`src/rtl/pwm_compare_stage.sv`:
```
// PWM compare stage fed by a wrap-around timer: duty updates go through a shadow
// register and become active only at the period boundary, so the output never glitches.
module pwm_compare_stage #(
   parameter int FINAL_VALUE = 255,
   localparam int BITS = $clog2(FINAL_VALUE),
   localparam int DW = BITS + 1
) (
   input  logic          clk,
   input  logic          reset_n,
   input  logic          enable,
   input  logic [BITS-1:0] count,
   input  logic [DW-1:0] duty_in,
   input  logic          duty_valid,
   output logic          duty_ready,
   output logic          pwm_out,
   output logic          period_done,
   output logic          duty_applied,
   output logic [DW-1:0] duty_active
);

   localparam logic [DW-1:0]   FULL_DUTY  = DW'(FINAL_VALUE + 1);
   localparam logic [BITS-1:0] LAST_COUNT = BITS'(FINAL_VALUE);
   localparam logic [0:0]      ST_IDLE    = 1'b0;
   localparam logic [0:0]      ST_PENDING = 1'b1;

   logic [0:0]    state_q, state_d;
   logic [DW-1:0] shadow_q, shadow_d;
   logic [DW-1:0] duty_active_q, duty_active_d;
   logic          duty_ready_q, duty_ready_d;
   logic          pwm_q, pwm_d;
   logic          period_done_q, period_done_d;
   logic          duty_applied_q, duty_applied_d;
   logic          boundary_s;
   logic          accept_s;

   // Requests above a full period would never change the compare result, so clamp them.
   function automatic logic [DW-1:0] sat_duty(input logic [DW-1:0] d);
      if (d > FULL_DUTY) begin
         sat_duty = FULL_DUTY;
      end else begin
         sat_duty = d;
      end
   endfunction

   // Next-state logic: handshake FSM, apply at boundary, compare against active duty.
   always_comb begin
      state_d        = state_q;
      shadow_d       = shadow_q;
      duty_active_d  = duty_active_q;
      duty_applied_d = 1'b0;
      boundary_s     = enable && (count == LAST_COUNT);
      accept_s       = duty_valid && (state_q == ST_IDLE);
      case (state_q)
         ST_IDLE: begin
            // An accept coinciding with a boundary waits for the next one.
            if (accept_s) begin
               state_d  = ST_PENDING;
               shadow_d = sat_duty(duty_in);
            end else begin
               state_d  = ST_IDLE;
            end
         end
         ST_PENDING: begin
            if (boundary_s) begin
               state_d        = ST_IDLE;
               duty_active_d  = shadow_q;
               duty_applied_d = 1'b1;
            end else begin
               state_d        = ST_PENDING;
            end
         end
         default: begin
            state_d = ST_IDLE;
         end
      endcase
      duty_ready_d  = (state_d == ST_IDLE);
      pwm_d         = ({1'b0, count} < duty_active_q);
      period_done_d = boundary_s;
   end

   // State and output registers with synchronous active-low reset.
   always_ff @(posedge clk) begin
      if (!reset_n) begin
         state_q        <= ST_IDLE;
         shadow_q       <= {DW{1'b0}};
         duty_active_q  <= {DW{1'b0}};
         duty_ready_q   <= 1'b1;
         pwm_q          <= 1'b0;
         period_done_q  <= 1'b0;
         duty_applied_q <= 1'b0;
      end else begin
         state_q        <= state_d;
         shadow_q       <= shadow_d;
         duty_active_q  <= duty_active_d;
         duty_ready_q   <= duty_ready_d;
         pwm_q          <= pwm_d;
         period_done_q  <= period_done_d;
         duty_applied_q <= duty_applied_d;
      end
   end

   assign duty_ready   = duty_ready_q;
   assign pwm_out      = pwm_q;
   assign period_done  = period_done_q;
   assign duty_applied = duty_applied_q;
   assign duty_active  = duty_active_q;

endmodule

```
`config.mk`:
```
export PLATFORM = asap7
export DESIGN_NAME = pwm_compare_stage
export DESIGN_NICKNAME = d
export VERILOG_FILES = /design/src/rtl/pwm_compare_stage.sv
export SDC_FILE = /design/constraint.sdc
export NUM_CORES = 1
export LEC_CHECK = 0
export ABC_AREA = 0
export BUFFER_PORTS_ARGS = -buffer_cell BUFx2_ASAP7_75t_R
export CAP_MARGIN = 0
export CELL_PAD_IN_SITES_DETAIL_PLACEMENT = 2
export CELL_PAD_IN_SITES_GLOBAL_PLACEMENT = 2
export CORE_MARGIN = 3
export CORE_UTILIZATION = 32
export CORNER = TC
export DETAILED_ROUTE_END_ITERATION = 16
export PLACE_DENSITY_LB_ADDON = 0.1
export SLEW_MARGIN = 5
export SYNTH_ARGS = -nofsm -noshare
export SYNTH_HDL_FRONTEND = slang
export SYNTH_SLANG_ARGS = --single-unit
export TNS_END_PERCENT = 5
```
`constraint.sdc`:
```
# times in ps, capacitances in fF
create_clock -name clk -period 220 [get_ports clk]
set_input_delay 44 -clock clk [delete_from_list [all_inputs] [get_ports clk]]
set_output_delay 44 -clock clk [all_outputs]
set_load 2 [all_outputs]
```
==> results of run 1 <==
==> sequential cells by signal, summed over array words and instances, names as in the netlist <==
register      cells
shadow_q          9
state_q           1
duty_applied      1
pwm_out           1
duty_ready        1
duty_active       9
period_done       1
==> worst min-delay path by stage <==
stage / startpoint / end / slack (ps)
after floorplan: duty_valid / state_q$_SDFF_PN0_ / 51
after global placement: shadow_q[8]$_SDFFE_PN0P_ / duty_active[8]$_SDFFE_PN0P_ / 53
after detailed placement: shadow_q[8]$_SDFFE_PN0P_ / duty_active[8]$_SDFFE_PN0P_ / 54
after CTS: duty_valid / state_q$_SDFF_PN0_ / 12
after global routing: duty_valid / state_q$_SDFF_PN0_ / 9
final: duty_valid / state_q$_SDFF_PN0_ / 12
==> worst max-delay path, delay by kind of cell (launching register included) <==
family | cells | cell delay, ps
flip-flops | 1 | 69
buffers and inverters | 3 | 51
==> metal layers <==
layer	global-route usage (%)	vias up	wire length, um
M7	0	-	0
M2	5.55	547	148
M3	5.00	44	158
M1	-	456	-
M4	1.86	20	43
M6	0	0	0
M5	1.89	0	28
==> synthesized netlist by cell type (2+ instances only) <==
cell / n
DFFHQNx1: 23
OAI22x1: 9
BUFx2: 2
NAND2x1: 2
AND3x1: 10
AO21x1: 2
INVx1: 19
XOR2x2: 2
AND2x2: 3
OA21x2: 9
NOR2x1: 8
OA211x2: 4
==> layout by cell type, fill, tap and decap left out, types with 2 or more instances in the layout <==
cell type and n:
OAI22x1 9, NAND2x1 2, AO21x1 2, AND2x2 3, BUFx6f 3, XOR2x2 2
BUFx2 36, OA211x2 4, NOR2x1 8, BUFx3 9, DFFHQNx1 23, OA21x2 9
AND3x1 10, INVx1 18
==> final cells by class <==
| class | instances | area share (%) |
|---|---|---|
| Multi-Input combinational cell | 62 | 35.1 |
| Sequential cell | 23 | 34.0 |
| Timing Repair Buffer | 44 | 18.0 |
| Tap cell | 48 | 7.10 |
| Inverter | 19 | 4.29 |
| Clock buffer | 4 | 1.48 |
==> cells by family after synthesis <==
family	Yosys count
AOI/OAI and AO/OA	29
xor gates and xnor gates	2
buffers and inverters	22
DFF	23
and+or+nand+nor	31
==> power breakdown <==
part           internal (mW)  switching (mW)  total (mW)
Sequential             0.126         0.00247       0.128
Combinational         0.0140          0.0135      0.0275
Clock                 0.0186          0.0376      0.0563
Total                  0.159          0.0536       0.212
==> timing repair <==
action,4_1_cts,5_1_grt
setup endpoints to repair,1,1
setup buffers,1,1
resized for setup,0,3
==> run_results.csv, run 1 <==
group,metric,value,unit
run_status,status,"completed",
synth,synth_compound_area_share,23.7,%
synth,synthAdderAreaFrac,0,%
floorplanning,dieArea,164,um2
synth,yosysSeqAreaShare,45.1,%
setup_path,cp.required,176,ps
sta,timing.fmax,4680,MHz
sta,clock_skew,3.76,ps
placement,dp_cells,194,
synth,synth_cell_types,26,
sta,drv_slew,0,
placement,dp_hpwl,324,um
hold_path,hold_depth,3,
synth,synth_warnings,1,
sta,setup_violations,0,
setup_path,cp_max_fo,4,
cts,cts_tree,"built",
setup_path,critPathLaunch,"duty_active[4]$_SDFFE_PN0P_",
final_layout,fin_nets,174,
synth,synth_comb_area_leader,"compound AO/OA/AOI/OAI gates",
power_and_ir_drop,power_density,10800,nW/um2
floorplanning,io_pins,34,
final_layout,regArea,6.71,um2
synth,synthCells,107,
cts,clock_path_buffers,2,
synth,netlist_area,14.9,um2
route,vias,1067,
cts,holdBufCountCts,0,
final_layout,fillerInstances,291,
final_layout,final_core_util,45.1,%
setup_path,worstReg2RegStart,"duty_active[4]$_SDFFE_PN0P_",
synth,synthFlopType,"DFFHQNx1",
global_route,grt_pass1_wl,588,um
setup_path,r2r_slack,9,ps
floorplanning,num_rows,24,
setup_path,path_class,"flip-flop to primary output",
synth,synth_area_leader_cell,"DFFHQNx1",
route,avgRoutedWirePerCell,1.90,um
final_layout,layout-drive-gt1-share,47.4,%
setup_path,startpoint_type,"flip-flop",
setup_path,r2r.worst_path.cells,5,
final_layout,design_area,19.7,um2
placement,finalWeightedCongestion,0.506,
setup_path,crit_chain,"BUFx3, INVx2, BUFx6f",
placement,portBuffers,33,
final_layout,final_cell_count_no_fill,200,
final_layout,area_growth,32.7,%
synth,async_reset_ff_share,0,%
cts,cts_inserted_buffers,3,
setup_path,arrival,170,ps
route,first_pass_iters,2,
global_route,grt_start_max_net_pins,19,
placement,placed_area,19.2,um2
floorplanning,initial_utilization,34.0,%
route,antenna_left,0,
sta,period_share,97.1,%
floorplanning,die_height,12.8,um
route,wl,379,um
synth,netlist_top_cells_area,"DFFHQNx1 45%, OAI22x1 8.8%, OA21x2 6.2%",
sta,whs,11.9,ps
floorplanning,coreArea,43.7,um2
setup_path,cp-endpoint,"duty_active[4]",
power_and_ir_drop,peakVddDrop,2.01,mV
synth,synth-simple-area-share,20.7,%
sta,fin_crit,214,ps
hold_path,hold_path_class,"input port to flip-flop",
sta,tightest_slew,80.3,ps
final_layout,num_antenna_cells,0,
sta,layout_setup_ws,6.30,ps
power_and_ir_drop,p_leak,17.8,nW
global_route,grt_pass1_vias,1132,
power_and_ir_drop,power.total,0.212,mW
cts,worstSkewPairLatency,49,ps
cts,htree_num_levels,1,
placement,place_ws,8.65,ps
sta,fin_tns_setup,0,ps
final_layout,multi_input_area,6.91,um2
job,maxCapViolCount,0,
floorplanning,die_w,12.8,um
synth,synth_top_area_share,45.1,%
synth,synth.avg_cell_area,0.139,um2
global_route,track_usage,2.89,%
cts,cts_root_buf,"BUFx2",
setup_path,max_stage_delay,69,ps
cts,path_clk_slew,39,ps
setup_path,end_kind,"primary output",
sta,slew_headroom,74.9,%
sta,hold_viol,0,
synth,synth_nets,128,
setup_path,slowest_stage,"DFFHQNx1",
route,via_per_inst,5.34,
setup_path,r2r-end,"pwm_out$_SDFF_PN0_",
route,drtIter0Drc,19,
route,drc_errors,0,
synth,ys_ff_latch,23,
cts,clock_sinks,23,
global_route,overflow,0,
synth,synth_xor_area_share,2.16,%
Power figures use the tool's default switching activity.
==> run 2, diff against run 1 <==
Settings changed: BUFFER_PORTS_ARGS -buffer_cell BUFx2_ASAP7_75t_R to unset, CAP_MARGIN 0 to 20, CORE_UTILIZATION 32 to 38, DONT_BUFFER_PORTS set to 1.
==> run 2 against run 1 <==
Effect of this change: fmax grew 2.5%; routed wire length shrank 5.3%; combinational power decreased by 33%; critical path type is now flip-flop to flip-flop; largest cell class unchanged; worst setup slack gained 5.3 ps; first-iteration DRC count unchanged; design area is 15% lower; total power fell by 5.0%; critical endpoint is now pwm_out$_SDFF_PN0_.
==> run_results.csv, run 2 (synthesis results as in run 1) <==
group,metric,value,unit
global_route,grt_pass1_wl,551,um
floorplanning,num_rows,22,
final_layout,design_area,16.7,um2
final_layout,final_cell_mix,"23 x DFFHQNx1, 19 x INVx1, 10 x AND3x1",
floorplanning,dieArea,150,um2
cts,clock_sinks,23,
power_and_ir_drop,power_density,12100,nW/um2
setup_path,cp.required,258,ps
setup_path,arrival,246,ps
floorplanning,initial_utilization,40.3,%
setup_path,max_stage_delay,65,ps
sta,period_share,94.7,%
final_layout,area_growth,12.2,%
route,avgRoutedWirePerCell,2.26,um
placement,finalWeightedCongestion,0.494,
sta,fin_tns_setup,0,ps
sta,timing.fmax,4800,MHz
route,first_pass_iters,2,
final_layout,num_antenna_cells,0,
setup_path,cp-endpoint,"pwm_out$_SDFF_PN0_",
power_and_ir_drop,p_leak,13.4,nW
setup_path,critPathLaunch,"duty_active[3]$_SDFFE_PN0P_",
sta,clock_skew,3.14,ps
setup_path,r2r.worst_path.cells,4,
setup_path,r2r_slack,12,ps
sta,tightest_slew,83.2,ps
global_route,track_usage,2.95,%
floorplanning,io_pins,34,
sta,grt_setup_unrepaired,"no",
floorplanning,die_w,12.3,um
sta,hold_viol,0,
cts,htree_num_levels,1,
final_layout,final_core_util,45.2,%
route,drtIter0Drc,19,
cts,cts_inserted_buffers,3,
route,vias,945,
placement,dp_cells,153,
global_route,overflow,0,
cts,clock_path_buffers,2,
floorplanning,coreArea,36.9,um2
route,via_per_inst,5.94,
placement,portBuffers,0,
sta,setup_violations,0,
sta,slew_headroom,74.0,%
final_layout,fillerInstances,249,
sta,drv_slew,0,
final_layout,fin_nets,137,
setup_path,path_class,"flip-flop to flip-flop",
cts,cts_tree,"built",
hold_path,hold_path_class,"input port to flip-flop",
placement,dp_hpwl,299,um
setup_path,cp_max_fo,3,
route,wl,359,um
cts,worstSkewPairLatency,48,ps
final_layout,layout_commonest_cell,"DFFHQNx1",
power_and_ir_drop,peakVddDrop,3.10,mV
setup_path,worstReg2RegStart,"duty_active[3]$_SDFFE_PN0P_",
global_route,grt_start_max_net_pins,19,
route,m4_length,56,um
setup_path,startpoint_type,"flip-flop",
route,drc_errors,0,
cts,postCtsSetupRepairBufs,0,
route,wl_m3,142,um
setup_path,r2r-end,"pwm_out$_SDFF_PN0_",
job,maxCapViolCount,0,
setup_path,slowest_stage,"DFFHQNx1",
run_status,status,"completed",
cts,path_clk_slew,38,ps
cts,cts_root_buf,"BUFx2",
setup_path,crit_chain,"OA211x2, OR5x1, AO21x1, NAND3x1",
global_route,grt_pass1_vias,1022,
final_layout,layout-drive-gt1-share,29.6,%
placement,placed_area,16.2,um2
final_layout,final_cell_count_no_fill,159,
sta,fin_crit,208,ps
floorplanning,die_height,12.3,um
route,wl_m2,133,um
setup_path,end_kind,"flip-flop",
route,antenna_left,0,
-- run 2: cell types whose count changed in the layout (fill, tap and decap cells not counted), sizes merged --
| cell | change |
|---|---|
| BUF | -37 |
-- run 2: final cells by class --
| type | count | area [um2] | share of cell area [%] |
|---|---|---|---|
| repair buffers | 7 | 0.642 | 3.85 |
| multi-input cells | 62 | 6.91 | 41.5 |
| flip-flops and latches | 23 | 6.71 | 40.2 |
| well taps | 44 | 1.28 | 7.70 |
| clock buffers | 4 | 0.292 | 1.75 |
| inverters | 19 | 0.831 | 4.99 |
-- run 2: how the worst min path moves through the flow --
| stage | from | to | slack [ps] | cells past startpoint |
|---|---|---|---|---|
| global placement | reset_n | shadow_q[6]$_SDFFE_PN0P_ | 50 | 1 |
| CTS | duty_in[0] | shadow_q[0]$_SDFFE_PN0P_ | 7 | 2 |
| global route | duty_in[1] | shadow_q[1]$_SDFFE_PN0P_ | 5 | 2 |
| floorplan | duty_valid | state_q$_SDFF_PN0_ | 51 | 2 |
| detailed placement | reset_n | shadow_q[7]$_SDFFE_PN0P_ | 50 | 1 |
| finish | duty_in[0] | shadow_q[0]$_SDFFE_PN0P_ | 8 | 2 |
-- run 2: per-stage QoR --
step / setup slack (ps) / hold WS [ps] / total power [mW]
2_1_floorplan: 8.69 / 50.5 / 0.152
3_3_place_gp: 15.7 / 49.8 / 0.151
3_5_place_dp: 11.4 / 50.2 / 0.151
4_1_cts: 10.0 / 7.25 / 0.204
5_1_grt: 4.04 / 5.21 / 0.208
6_report: 11.6 / 8.39 / 0.202
-- run 2: report_power, final --
group / leakage (nW) / total, mW / internal, mW / switching (mW)
Combinational: 8.09 / 0.0183 / 0.00850 / 0.00983
Sequential: 5.08 / 0.128 / 0.126 / 0.00241
Clock: 0.273 / 0.0549 / 0.0186 / 0.0362
Total: 13.4 / 0.202 / 0.153 / 0.0485
-- run 2: worst max-delay path, delay by kind of cell, from the launching register on --
| family | cells | cell delay (ps) |
|---|---|---|
| AND/OR/NAND/NOR | 2 | 63 |
| AO/OA/AOI/OAI | 2 | 70 |
| flip-flops | 1 | 65 |
-- run 2: what timing repair did --
item                                    4_1_cts  5_1_grt
gates resized for setup                       0        0
hold buffers                                  2        0
endpoints found under the setup margin        0        0
endpoints found under the hold margin        10        0
-- run 2: routing by layer --
metal	global-route usage [%]	up-vias	share of wire, %
M7	0	-	0
M1	-	381	-
M5	1.57	0	7.2
M4	2.74	16	16
M2	5.36	505	37
M6	0	0	0
M3	5.03	43	40
==> run 3, diff against run 2 <==
Settings changed: CORE_ASPECT_RATIO set to 0.75.
==> run 3 against run 2 <==
Effect of this change: worst setup slack got worse by 0.94 ps; fmax fell by 0.45%; via count increased by 2.2%; sequential power about the same; sequential cell count unchanged; sequential share of layout area increased by 0.14 points; worst hold slack lost 0.54 ps; design area decreased by 0.35%; utilization shrank 0.10 points; total power grew 0.50%; highest routed layer unchanged.
==> run_results.csv, run 3 (synthesis results as in run 1) <==
group,metric,value,unit
run_status,status,"completed",
route,drtIter0Drc,42,
cts,holdBufCountCts,2,
global_route,grt_pass1_vias,968,
job,maxCapViolCount,0,
power_and_ir_drop,p_switching,0.0494,mW
route,vias,966,
floorplanning,die_w,13.2,um
power_and_ir_drop,power.total,0.203,mW
cts,postCtsSetupRepairBufs,0,
global_route,overflow,0,
sta,period_share,95.2,%
cts,htree_num_levels,1,
sta,slew_headroom,73.6,%
global_route,grt_start_max_net_pins,19,
sta,setup_violations,0,
placement,portBuffers,0,
floorplanning,dieArea,151,um2
cts,path_clk_slew,40,ps
setup_path,end_kind,"flip-flop",
final_layout,layout-drive-gt1-share,30.8,%
sta,hold_viol,0,
cts,cts_tree,"built",
cts,cts_root_buf,"BUFx2",
hold_path,hold_depth,2,
floorplanning,num_rows,19,
final_layout,final_core_util,45.1,%
cts,cts_inserted_buffers,3,
route,via_per_inst,6.23,
power_and_ir_drop,sequentialPowerShare,63.4,%
floorplanning,die_height,11.4,um
final_layout,fin_nets,139,
sta,fin_crit,209,ps
sta,grt_setup_unrepaired,"no",
setup_path,arrival,248,ps
sta,clock_skew,4.85,ps
power_and_ir_drop,peakVddDrop,3.05,mV
sta,whs,7.85,ps
setup_path,startpoint_type,"flip-flop",
power_and_ir_drop,p_int,0.153,mW
power_and_ir_drop,pwr-share-clk,27.4,%
global_route,track_usage,3.02,%
sta,timing.fmax,4780,MHz
power_and_ir_drop,power_density,12200,nW/um2
final_layout,regArea,6.71,um2
final_layout,design_area,16.6,um2
setup_path,cp.required,259,ps
final_layout,final_cell_mix,"23 x DFFHQNx1, 19 x INVx1, 10 x AND3x1",
floorplanning,initial_utilization,40.3,%
sta,drv_slew,0,
cts,clock_path_buffers,2,
power_and_ir_drop,p_sw_share,24.4,%
floorplanning,coreArea,36.8,um2
floorplanning,io_pins,34,
route,antenna_left,0,
route,first_pass_iters,2,
power_and_ir_drop,power_frac_comb,9.2,%
cts,cts-resized-gates,0,
final_layout,fillerInstances,239,
final_layout,layout_commonest_cell,"DFFHQNx1",
placement,placed_area,16.2,um2
setup_path,r2r.worst_path.cells,4,
placement,finalWeightedCongestion,0.511,
route,wl,376,um
global_route,grt_pass1_wl,564,um
route,avgRoutedWirePerCell,2.43,um
final_layout,num_antenna_cells,0,
hold_path,hold_path_class,"input port to flip-flop",
cts,worstSkewPairLatency,49,ps
placement,dp_hpwl,308,um
cts,clock_sinks,23,
sta,tightest_slew,84.5,ps
final_layout,area_growth,11.8,%
final_layout,multi_input_area,6.91,um2
route,drc_errors,0,
power_and_ir_drop,p_leak,13.6,nW
setup_path,cp_max_fo,4,
setup_path,path_class,"flip-flop to flip-flop",
sta,fin_tns_setup,0,ps
[run 3: changes by cell type in the layout (fill, tap and decap cells not counted)]
cell / before / now
BUFx3: 4 / 7
BUFx6f: 1 / 0
[run 3: area by class of cell]
type                            instances  share of cell area (%)
Inverter                               19                    5.00
Clock buffer                            4                    1.76
Multi-Input combinational cell         62                    41.6
Tap cell                               38                    6.67
Sequential cell                        23                    40.4
Timing Repair Buffer                    9                    4.57
[run 3: stage by stage]
| stage | std cells | setup slack, ps |
|---|---|---|
| after CTS | 155 | 9.26 |
| final | 155 | 10.7 |
| after global placement | 149 | 19.5 |
| after floorplan | 107 | 8.69 |
| after detailed placement | 149 | 10.0 |
| after global routing | 155 | 3.13 |
[run 3: critical path, cell delays in order (launching register included)]
cell and delay [ps]:
DFFHQNx1 70, OA211x2 37, OR5x1 48, AO21x1 27
NAND3x1 17
[run 3: per-layer routing]
metal	wire [um]	track usage (%)	vias up
M7	0	0	-
M6	0	0	0
M2	140	5.69	511
M4	58	2.52	17
M5	33	2.00	0
M3	144	4.89	53
M1	-	-	385
[run 3: final timing paths]
check	to	start	slack, ps
setup / recovery	pwm_out$_SDFF_PN0_	duty_active[4]$_SDFFE_PN0P_	11
hold / removal	shadow_q[2]$_SDFFE_PN0P_	duty_in[2]	8
setup reg to reg	pwm_out$_SDFF_PN0_	duty_active[4]$_SDFFE_PN0P_	11
hold reg to reg	duty_active[3]$_SDFFE_PN0P_	shadow_q[3]$_SDFFE_PN0P_	48
[run 3: power groups by stage]
stage               combinational (mW)  clock [mW]  sequential, mW
finish                          0.0187      0.0556           0.128
global route                    0.0198      0.0610           0.129
CTS                             0.0189      0.0572           0.128
detailed placement              0.0175           0           0.134
global placement                0.0172           0           0.134
floorplan                       0.0177           0           0.134
